--- src/rtl/ewb_tagged_if.sv ---
`default_nettype none
// +----------------------------------------------------------------------------+
// | Module   : ewb_tagged_if                                                   |
// | Brief    : Enqueue, drain and lookup bundle for the ewb_tagged buffer.     |
// | Revision : 1.0 - initial release                                           |
// +----------------------------------------------------------------------------+
interface ewb_tagged_if #(
    parameter int DATA_W     = 256,
    parameter int ADDR_W     = 27,
    parameter int DEPTH_LOG2 = 2
);
    logic [ADDR_W-1:0]     addr_i;
    logic [DATA_W-1:0]     data_i;
    logic                  valid_i;
    logic                  ready_o;
    logic                  valid_o;
    logic [ADDR_W-1:0]     addr_o;
    logic [DATA_W-1:0]     data_o;
    logic                  yumi_i;
    logic [ADDR_W-1:0]     lkp_addr_i;
    logic                  lkp_hit_o;
    logic [DATA_W-1:0]     lkp_data_o;
    logic [DEPTH_LOG2:0]   count_o;

    modport master (
        output addr_i, data_i, valid_i, yumi_i, lkp_addr_i,
        input  ready_o, valid_o, addr_o, data_o, lkp_hit_o, lkp_data_o, count_o
    );

    modport slave (
        input  addr_i, data_i, valid_i, yumi_i, lkp_addr_i,
        output ready_o, valid_o, addr_o, data_o, lkp_hit_o, lkp_data_o, count_o
    );
endinterface
`default_nettype wire

--- src/rtl/ewb_tagged.sv ---
`default_nettype none
// +----------------------------------------------------------------------------+
// | Module   : ewb_tagged                                                      |
// | Brief    : L2 eviction write buffer, FIFO drain with youngest-match lookup.|
// |            Define EWB_COALESCE_EN to merge same-address non-head enqueues. |
// | Revision : 1.0 - initial release                                           |
// +----------------------------------------------------------------------------+
module ewb_tagged #(
    parameter int DATA_W     = 256,
    parameter int ADDR_W     = 27,
    parameter int DEPTH_LOG2 = 2
) (
    input  wire logic        clk,
    input  wire logic        rst_n,
    ewb_tagged_if.slave      bus
);
    localparam int                  c_DEPTH   = 2 ** DEPTH_LOG2;
    localparam logic [DEPTH_LOG2:0] c_PTR_ONE = (DEPTH_LOG2+1)'(1);

    logic [DEPTH_LOG2:0]   r_wr_ptr;
    logic [DEPTH_LOG2:0]   r_rd_ptr;
    logic [ADDR_W-1:0]     r_addr [c_DEPTH];
    logic [DATA_W-1:0]     r_data [c_DEPTH];

    logic [DEPTH_LOG2:0]   w_count;
    logic [DEPTH_LOG2-1:0] w_rd_idx;
    logic [DEPTH_LOG2-1:0] w_wr_idx;
    logic                  w_empty;
    logic                  w_full;
    logic                  w_enq;
    logic                  w_deq;
    logic                  w_alloc;
    logic [DEPTH_LOG2-1:0] w_slot [c_DEPTH];
    logic [c_DEPTH-1:0]    w_occ;
    logic                  w_lkp_hit;
    logic [DATA_W-1:0]     w_lkp_data;

    assign w_rd_idx = r_rd_ptr[DEPTH_LOG2-1:0];
    assign w_wr_idx = r_wr_ptr[DEPTH_LOG2-1:0];
    assign w_count  = r_wr_ptr - r_rd_ptr;
    assign w_empty  = (r_wr_ptr == r_rd_ptr);
    assign w_full   = (w_wr_idx == w_rd_idx) && (r_wr_ptr[DEPTH_LOG2] != r_rd_ptr[DEPTH_LOG2]);
    assign w_enq    = bus.valid_i & ~w_full;
    assign w_deq    = bus.yumi_i & ~w_empty;

    // Slot i holds the entry of age i (0 = head); occupied when age < count.
    for (genvar i = 0; i < c_DEPTH; i++) begin : g_slot
        assign w_slot[i] = w_rd_idx + DEPTH_LOG2'(i);
        assign w_occ[i]  = ((DEPTH_LOG2+1)'(i) < w_count);
    end

    // Scan oldest to youngest so the youngest match is the one left standing.
    always_comb begin
        w_lkp_hit  = 1'b0;
        w_lkp_data = r_data[w_rd_idx];
        for (int i = 0; i < c_DEPTH; i++) begin
            if (w_occ[i] && (r_addr[w_slot[i]] == bus.lkp_addr_i)) begin
                w_lkp_hit  = 1'b1;
                w_lkp_data = r_data[w_slot[i]];
            end
        end
    end

`ifdef EWB_COALESCE_EN
    logic                  w_coal;
    logic [DEPTH_LOG2-1:0] w_coal_idx;

    // Age 0 is skipped: the head may already be mid-transfer downstream.
    always_comb begin
        w_coal     = 1'b0;
        w_coal_idx = w_slot[0];
        for (int i = 1; i < c_DEPTH; i++) begin
            if (w_occ[i] && (r_addr[w_slot[i]] == bus.addr_i)) begin
                w_coal     = 1'b1;
                w_coal_idx = w_slot[i];
            end
        end
    end

    assign w_alloc = w_enq & ~w_coal;
`else
    assign w_alloc = w_enq;
`endif

    always_ff @(posedge clk) begin
        if (w_alloc) begin
            r_addr[w_wr_idx] <= bus.addr_i;
            r_data[w_wr_idx] <= bus.data_i;
        end
`ifdef EWB_COALESCE_EN
        if (w_enq && w_coal) begin
            r_data[w_coal_idx] <= bus.data_i;
        end
`endif
    end

    always_ff @(posedge clk or negedge rst_n) begin
        if (!rst_n) begin
            r_wr_ptr <= '0;
            r_rd_ptr <= '0;
        end else begin
            if (w_alloc) begin
                r_wr_ptr <= r_wr_ptr + c_PTR_ONE;
            end
            if (w_deq) begin
                r_rd_ptr <= r_rd_ptr + c_PTR_ONE;
            end
        end
    end

    assign bus.ready_o    = ~w_full;
    assign bus.valid_o    = ~w_empty;
    assign bus.addr_o     = r_addr[w_rd_idx];
    assign bus.data_o     = r_data[w_rd_idx];
    assign bus.count_o    = w_count;
    assign bus.lkp_hit_o  = w_lkp_hit;
    assign bus.lkp_data_o = w_lkp_data;
endmodule
`default_nettype wire

--- src/flat_wrapper.sv ---
// flat-port wrapper written by rule: the top's interface ports become plain ports
module ewb_tagged_flat 
#(
    parameter int DATA_W     = 256,
    parameter int ADDR_W     = 27,
    parameter int DEPTH_LOG2 = 2
)
  (clk, rst_n, bus_addr_i, bus_data_i, bus_valid_i, bus_yumi_i, bus_lkp_addr_i, bus_ready_o, bus_valid_o, bus_addr_o, bus_data_o, bus_lkp_hit_o, bus_lkp_data_o, bus_count_o);
  ewb_tagged_if #(.DATA_W(DATA_W), .ADDR_W(ADDR_W), .DEPTH_LOG2(DEPTH_LOG2)) bus_i ();
  input  wire logic clk;
  input  wire logic rst_n;
  input wire logic [$bits(bus_i.addr_i)-1:0] bus_addr_i;
  input wire logic [$bits(bus_i.data_i)-1:0] bus_data_i;
  input wire logic [$bits(bus_i.valid_i)-1:0] bus_valid_i;
  input wire logic [$bits(bus_i.yumi_i)-1:0] bus_yumi_i;
  input wire logic [$bits(bus_i.lkp_addr_i)-1:0] bus_lkp_addr_i;
  output wire logic [$bits(bus_i.ready_o)-1:0] bus_ready_o;
  output wire logic [$bits(bus_i.valid_o)-1:0] bus_valid_o;
  output wire logic [$bits(bus_i.addr_o)-1:0] bus_addr_o;
  output wire logic [$bits(bus_i.data_o)-1:0] bus_data_o;
  output wire logic [$bits(bus_i.lkp_hit_o)-1:0] bus_lkp_hit_o;
  output wire logic [$bits(bus_i.lkp_data_o)-1:0] bus_lkp_data_o;
  output wire logic [$bits(bus_i.count_o)-1:0] bus_count_o;
  assign bus_i.addr_i = bus_addr_i;
  assign bus_i.data_i = bus_data_i;
  assign bus_i.valid_i = bus_valid_i;
  assign bus_i.yumi_i = bus_yumi_i;
  assign bus_i.lkp_addr_i = bus_lkp_addr_i;
  assign bus_ready_o = bus_i.ready_o;
  assign bus_valid_o = bus_i.valid_o;
  assign bus_addr_o = bus_i.addr_o;
  assign bus_data_o = bus_i.data_o;
  assign bus_lkp_hit_o = bus_i.lkp_hit_o;
  assign bus_lkp_data_o = bus_i.lkp_data_o;
  assign bus_count_o = bus_i.count_o;
  ewb_tagged #(.DATA_W(DATA_W), .ADDR_W(ADDR_W), .DEPTH_LOG2(DEPTH_LOG2)) u_core (.clk(clk), .rst_n(rst_n), .bus(bus_i));
endmodule
--- config.mk ---
export PLATFORM = asap7
export DESIGN_NAME = ewb_tagged_flat
export DESIGN_NICKNAME = d
export VERILOG_FILES = /design/src/rtl/ewb_tagged_if.sv /design/src/rtl/ewb_tagged.sv /design/src/flat_wrapper.sv
export SDC_FILE = /design/constraint.sdc
export NUM_CORES = 2
export LEC_CHECK = 0
export BUFFER_PORTS_ARGS = -buffer_cell BUFx2_ASAP7_75t_R
export CAP_MARGIN = 20
export CELL_PAD_IN_SITES_DETAIL_PLACEMENT = 1
export CELL_PAD_IN_SITES_GLOBAL_PLACEMENT = 1
export CORE_MARGIN = 1
export CORE_UTILIZATION = 42
export CORNER = WC
export DETAILED_ROUTE_END_ITERATION = 7
export PLACE_DENSITY_LB_ADDON = 0.2
export SYNTH_ARGS = -nofsm -noshare
export SYNTH_HDL_FRONTEND = slang
export SYNTH_SLANG_ARGS = --single-unit
--- constraint.sdc ---
# times in ps, capacitances in fF
create_clock -name clk -period 1101 [get_ports clk]
set_input_delay 110.1 -clock clk [delete_from_list [all_inputs] [get_ports clk]]
set_output_delay 110.1 -clock clk [all_outputs]
set_load 2 [all_outputs]
**Word level (Yosys, flattened, before mapping)**

Memories as Yosys holds them, arrays and structs flattened.
Cells that the tools add are included.

- $lt $le $gt $ge: 4
- Add/subtract/negate cells: 6
- Reductions and logical operators: 5
- Muxes and demuxes: 9
- Eq/ne operators: 7
- Bitwise gates (word level): 4

Operators by type and width:

| operator | count |
|---|---|
| $mux W256 | 3 |
| $eq A27 B27 Y1 | 4 |
| $add A3 B1 Y3 const B | 2 |
| $lt A1 B3 Y1 const A | 2 |
| $lt A2 B3 Y1 const A | 2 |
| $mux W1 | 6 |
| $logic_and A1 B1 Y1 | 5 |
| $add A2 B2 Y2 const B | 2 |
| $eq A3 B3 Y1 | 1 |
| $sub A3 B3 Y3 | 1 |
| $add A2 B1 Y2 const B | 1 |
| $and A1 B1 Y1 | 2 |
| $eq A2 B2 Y1 | 1 |
| $not A1 Y1 | 2 |
| $ne A1 B1 Y1 | 1 |

- Logic and storage cells: 39
- Output and inout port bits: 545
- Memories kept: 2
- Register bits after elaboration: 6
- Memory bits (writable): 1132

Memories:

| memory | depth | bits a word | rd ports | clocked after Yosys merged registers in | write ports | RTL line | source |
|---|---|---|---|---|---|---|---|
| u_core.r_data | 4 | 256 | 4 | 0 | 1 | ewb_tagged.sv:23 | `logic [DATA_W-1:0] r_data [c_DEPTH];` |
| u_core.r_addr | 4 | 27 | 4 | 0 | 1 | ewb_tagged.sv:22 | `logic [ADDR_W-1:0] r_addr [c_DEPTH];` |

**Longest topological paths before layout**

- Word-level depth: 7
- Gate-level depth with buffers: 19

**Worst setup path after synthesis**

No wires, ideal clock.

- Path kind: register to output
- Start: register u_core.r_rd_ptr[0]
- End: output port bus_lkp_data_o[100]
- Stages on the path, launching flop included: 20
- Arrival time: 1067.3 ps
- Slack: -76.4 ps
- Cell sequence: DFFASRHQNx1 -> INVx1 -> BUFx2 -> BUFx2 -> BUFx2 -> BUFx2 -> BUFx2 -> BUFx2 -> NAND2x1 -> FAx1 -> XNOR2x2 -> AO22x1 -> OA21x2 -> AO211x2 -> OR5x1 -> OA33x2 -> BUFx2 -> BUFx2 -> OA211x2 -> AO21x1

- Cells in the longest elaborated chain, start to end: 7
- Elaborated cells on any way between the ends: 18
- Classes of those cells: 4 x add/sub; 3 x order compare; 3 x eq/ne; 3 x mux; 3 x reduce/logical; 2 x memory

Ends and longest elaborated chain:

| what | RTL line | source |
|---|---|---|
| start: declaration | ewb_tagged.sv:21 | `logic [DEPTH_LOG2:0] r_rd_ptr;` |
| start signal: assignment | ewb_tagged.sv:106 | `r_rd_ptr <= r_rd_ptr + c_PTR_ONE;` |
| $add A2 B1 Y2 | ewb_tagged.sv:48 | `assign w_slot[i] = w_rd_idx + DEPTH_LOG2'(i);` |
| $mem_v2 Z4 W27 | -- |  |
| $eq A27 B27 Y1 | ewb_tagged.sv:57 | `if (w_occ[i] && (r_addr[w_slot[i]] == bus.lkp_addr_i)) begin` |
| $logic_and A1 B1 Y1 | ewb_tagged.sv:57 |  |
| $mux W256 (2 in a row) | ewb_tagged.sv:57 |  |
| $mux W256 (*) | ewb_tagged.sv:57 |  |
| end: declaration | flat_wrapper.sv:22 | `output wire logic [$bits(bus_i.lkp_data_o)-1:0] bus_lkp_data_o;` |

Every way passes the cells marked *; elsewhere a longest branch is shown, timed or not.

**Worst setup path in the final report**

- Start: register u_core.r_rd_ptr[1]
- End: output port bus_lkp_data_o[170]

Same word-level chain as after synthesis.

==> results_dict.tcl <==
set metrics [dict create \
    fin_nets 11700 \
    end_kind "output pin" \
    path_max_fanout 35 \
    seq_power_share_pct 22.6 \
    clock_path_buffers 3 \
    start_util_pct 42.2 \
    cp_data_arrival_time_ps 1044 \
    cts_buffers 74 \
    fin_crit_sh_pct 105 \
    io_pins 859 \
    outcome "finished with violations" \
    period_needed_ps 1154 \
    cpMaxStageDelayCell "DFFASRHQNx1" \
    yosysSeqAreaShare_pct 28.0 \
    dp_worst_setup_slack_ps 19.9 \
    syn_area_sq_um 1190 \
    grt_use_total_pct 13.8 \
    avgViaCountPerCell 8.36 \
    critPathKind "flop to output pin" \
    p_leak_uw 14.9 \
    antennaDiodeCount 0 \
    syn_avg_cell_area_sq_um 0.110 \
    detail-route-antenna-nets 0 \
    drtIter0Drc 2145 \
    setup_viol 256 \
    grt_pass1_wl_mm 53.4 \
    worstSkewPairLatency_ps 138 \
    hold_path_class "input pin to flop" \
    clkSlewWorstSetupHoldPaths_ps 21 \
    slew_headroom_pct -3.10 \
    drc 0 \
    postPlaceCellArea_sq_um 1220 \
    drt-total-wl_mm 37.0 \
    core.rowCount 196 \
    start_kind "flop" \
    violations "max-slew violations, negative setup slack" \
    htree_num_levels 3 \
    mostFrequentLayoutCells "AO21x1 (3,269), NOR2x1 (1,392), BUFx2 (1,240)" \
    die_w_microns 55.2 \
    synth_warnings 1 \
    final_cell_area_sq_um 1290 \
    hold_violations 0 \
    final_common_cell "AO21x1" \
    path_cells "BUFx6f -> BUFx16f -> BUFx4f -> AND2x2 -> AOI21x1 -> AO21x1 -> XNOR2x2 -> OR5x1 -> OR4x1 -> OR5x1 -> BUFx6f -> BUFx8 -> OA211x2 -> AO21x1 -> BUFx2" \
    max_freq_mhz 867 \
    drv_slew 24 \
    ys_ff_latch 1138 \
    cts_tree "done" \
    via_count 100000 \
    worst_ep_required_time_ps 991 \
    power_frac_clock_pct 10.1 \
    grt_pass1_vias 90400 \
    drive_gt1_share_pct 32.6 \
    slowest_delay_ps 92 \
    fill_cells 19500 \
    syn_to_final_growth_pct 8.81 \
    fp.dieH_microns 55.2 \
    ys.flop_type "DFFHQNx1" \
    root_buffer "BUFx16f" \
    port_buffers 858 \
    grt_start_max_net_pins 100 \
    tightestPinTransition_ps 330 \
    cts_sinks 1138 \
    dr.pass1.iters 4 \
    core_sq_um 2810 \
    internal_power_uw 6110 \
    power_uw 10400 \
    synthCells 10800 \
    power_switching_uw 4220 \
    gp_congestion 0.602 \
    peakVddDrop_v 0.00260 \
    swShare_pct 40.8 \
    rsz0062_at_grt "yes" \
    setup_ws_ps -52.8 \
    routedWlPerCell_microns 3.09 \
    cellPowerDensity_nw_per_um2 8010 \
    grt_overflow 0 \
    place_hpwl_mm 26.7 \
    ys_types 38 \
    skew_ps 12.1 \
    maxCapViolations 0 \
    synthArstFlopShare_pct 0.527 \
    design.die.area_sq_um 3040 \
    combinationalPowerShare_pct 67.3 \
]
metrics by stage:
| step | setup TNS [ps] | util [%] | cells | hold WS [ps] |
|---|---|---|---|---|
| after CTS | -11963 | 45.8 | 12000 | 5.00 |
| after global routing | -14553 | 46.0 | 12000 | 14.7 |
| after global placement | 0 | 43.4 | 11500 | 98.9 |
| final | -7742 | 46.0 | 12000 | 27.2 |
| after floorplan | 0 | - | 10800 | 81.9 |
| after detailed placement | 0 | 43.4 | 11500 | 99.6 |
repair_timing:
item | 4_1_cts | 5_1_grt
endpoints found under the setup margin | 257 | 257
endpoints found under the hold margin | 853 | 0
hold buffers | 285 | 0
setup buffers | 3 | 13
gates resized for setup | 59 | 83
cloned | 1 | 10
pin swaps | 2 | 28
power by group through the flow:
| stage | logic [uW] | registers, uW | clock network (uW) |
|---|---|---|---|
| after CTS | 6930 | 2340 | 1050 |
| after global placement | 6790 | 2360 | 0 |
| final | 6960 | 2340 | 1050 |
| after detailed placement | 6870 | 2370 | 0 |
| after global routing | 7280 | 2370 | 1090 |
| after floorplan | 5690 | 2320 | 0 |
state kept, by name, indices dropped and copies added (netlist names):
signal,count
u_core.r_rd_ptr,3
u_core.r_wr_ptr,3
u_core.r_addr,108
u_core.r_data,1024
critical path, delay by kind of cell, from the launching register on:
family                    cells  cell delay, ps
DFF                           1              92
xor gates and xnor gates      1              57
buffers and inverters         6             290
and+or+nand+nor               4             249
AOI/OAI and AO/OA             4             164
layout make-up:
cell class / count / area (sq um) / share of cell area, %
inverter: 585 / 25.7 / 1.99
clock inverter: 15 / 1.81 / 0.140
tie: 6 / 0.262 / 0.0203
sequential: 1138 / 332 / 25.7
multi-input combinational: 8091 / 755 / 58.4
tap: 590 / 17.2 / 1.33
clock buffer: 116 / 41.6 / 3.22
timing repair buffer: 1443 / 119 / 9.18
metal layers:
layer	global-route usage [%]	routed length, microns	share of wire, %	vias up
M7	0	3	0.0081	-
M6	0	7	0.019	2
M5	2.40	1030	2.8	14
M4	4.10	4100	11	729
M3	28.1	17600	47	5513
M2	32.8	14300	39	56200
M1	-	-	-	37700
kinds of logic (layout without fill, tap and decap cells):
logic type               Yosys count  in the layout  synth area share [%]
AO/OA/AOI/OAI                   4737           4737                  38.0
XOR/XNOR                         104            104                  1.40
adder cells (fa/ha/maj)            1              1                0.0172
buffers and inverters           1609           2159                  8.48
flip-flops                      1138           1138                  28.0
other                              1              6               0.00368
AND/OR/NAND/NOR                 3249           3249                  24.1
synthesized netlist by cell type (24+ instances only):
| library cell | count | area, sq um |
|---|---|---|
| AO21x1 | 3270 | 286 |
| NOR2x1 | 1392 | 122 |
| DFFHQNx1 | 1132 | 330 |
| NAND2x1 | 1096 | 95.9 |
| BUFx2 | 1002 | 73.0 |
| OA211x2 | 816 | 95.2 |
| AND2x2 | 634 | 55.5 |
| INVx1 | 584 | 25.5 |
| OA21x2 | 552 | 56.3 |
| XNOR2x2 | 84 | 13.5 |
| AOI21x1 | 33 | 3.85 |
| AND3x1 | 24 | 2.10 |
| OR3x1 | 24 | 2.10 |
final timing paths:
path                                       from  cells past startpoint                    end  slack [ps]
setup / recovery             u_core.r_rd_ptr[1]                     15    bus_lkp_data_o[170]         -53
hold / removal                    bus_data_i[8]                      2    u_core.r_data[0][8]          27
setup reg to reg             u_core.r_rd_ptr[0]                     12  u_core.r_data[0][186]         228
hold reg to reg            u_core.r_data[2][99]                      2   u_core.r_data[2][99]         101
max in group asynchronous                 rst_n                      4     u_core.r_rd_ptr[0]        1031
min in group asynchronous                 rst_n                      4     u_core.r_wr_ptr[2]          43
Power figures use the tool's default switching activity.
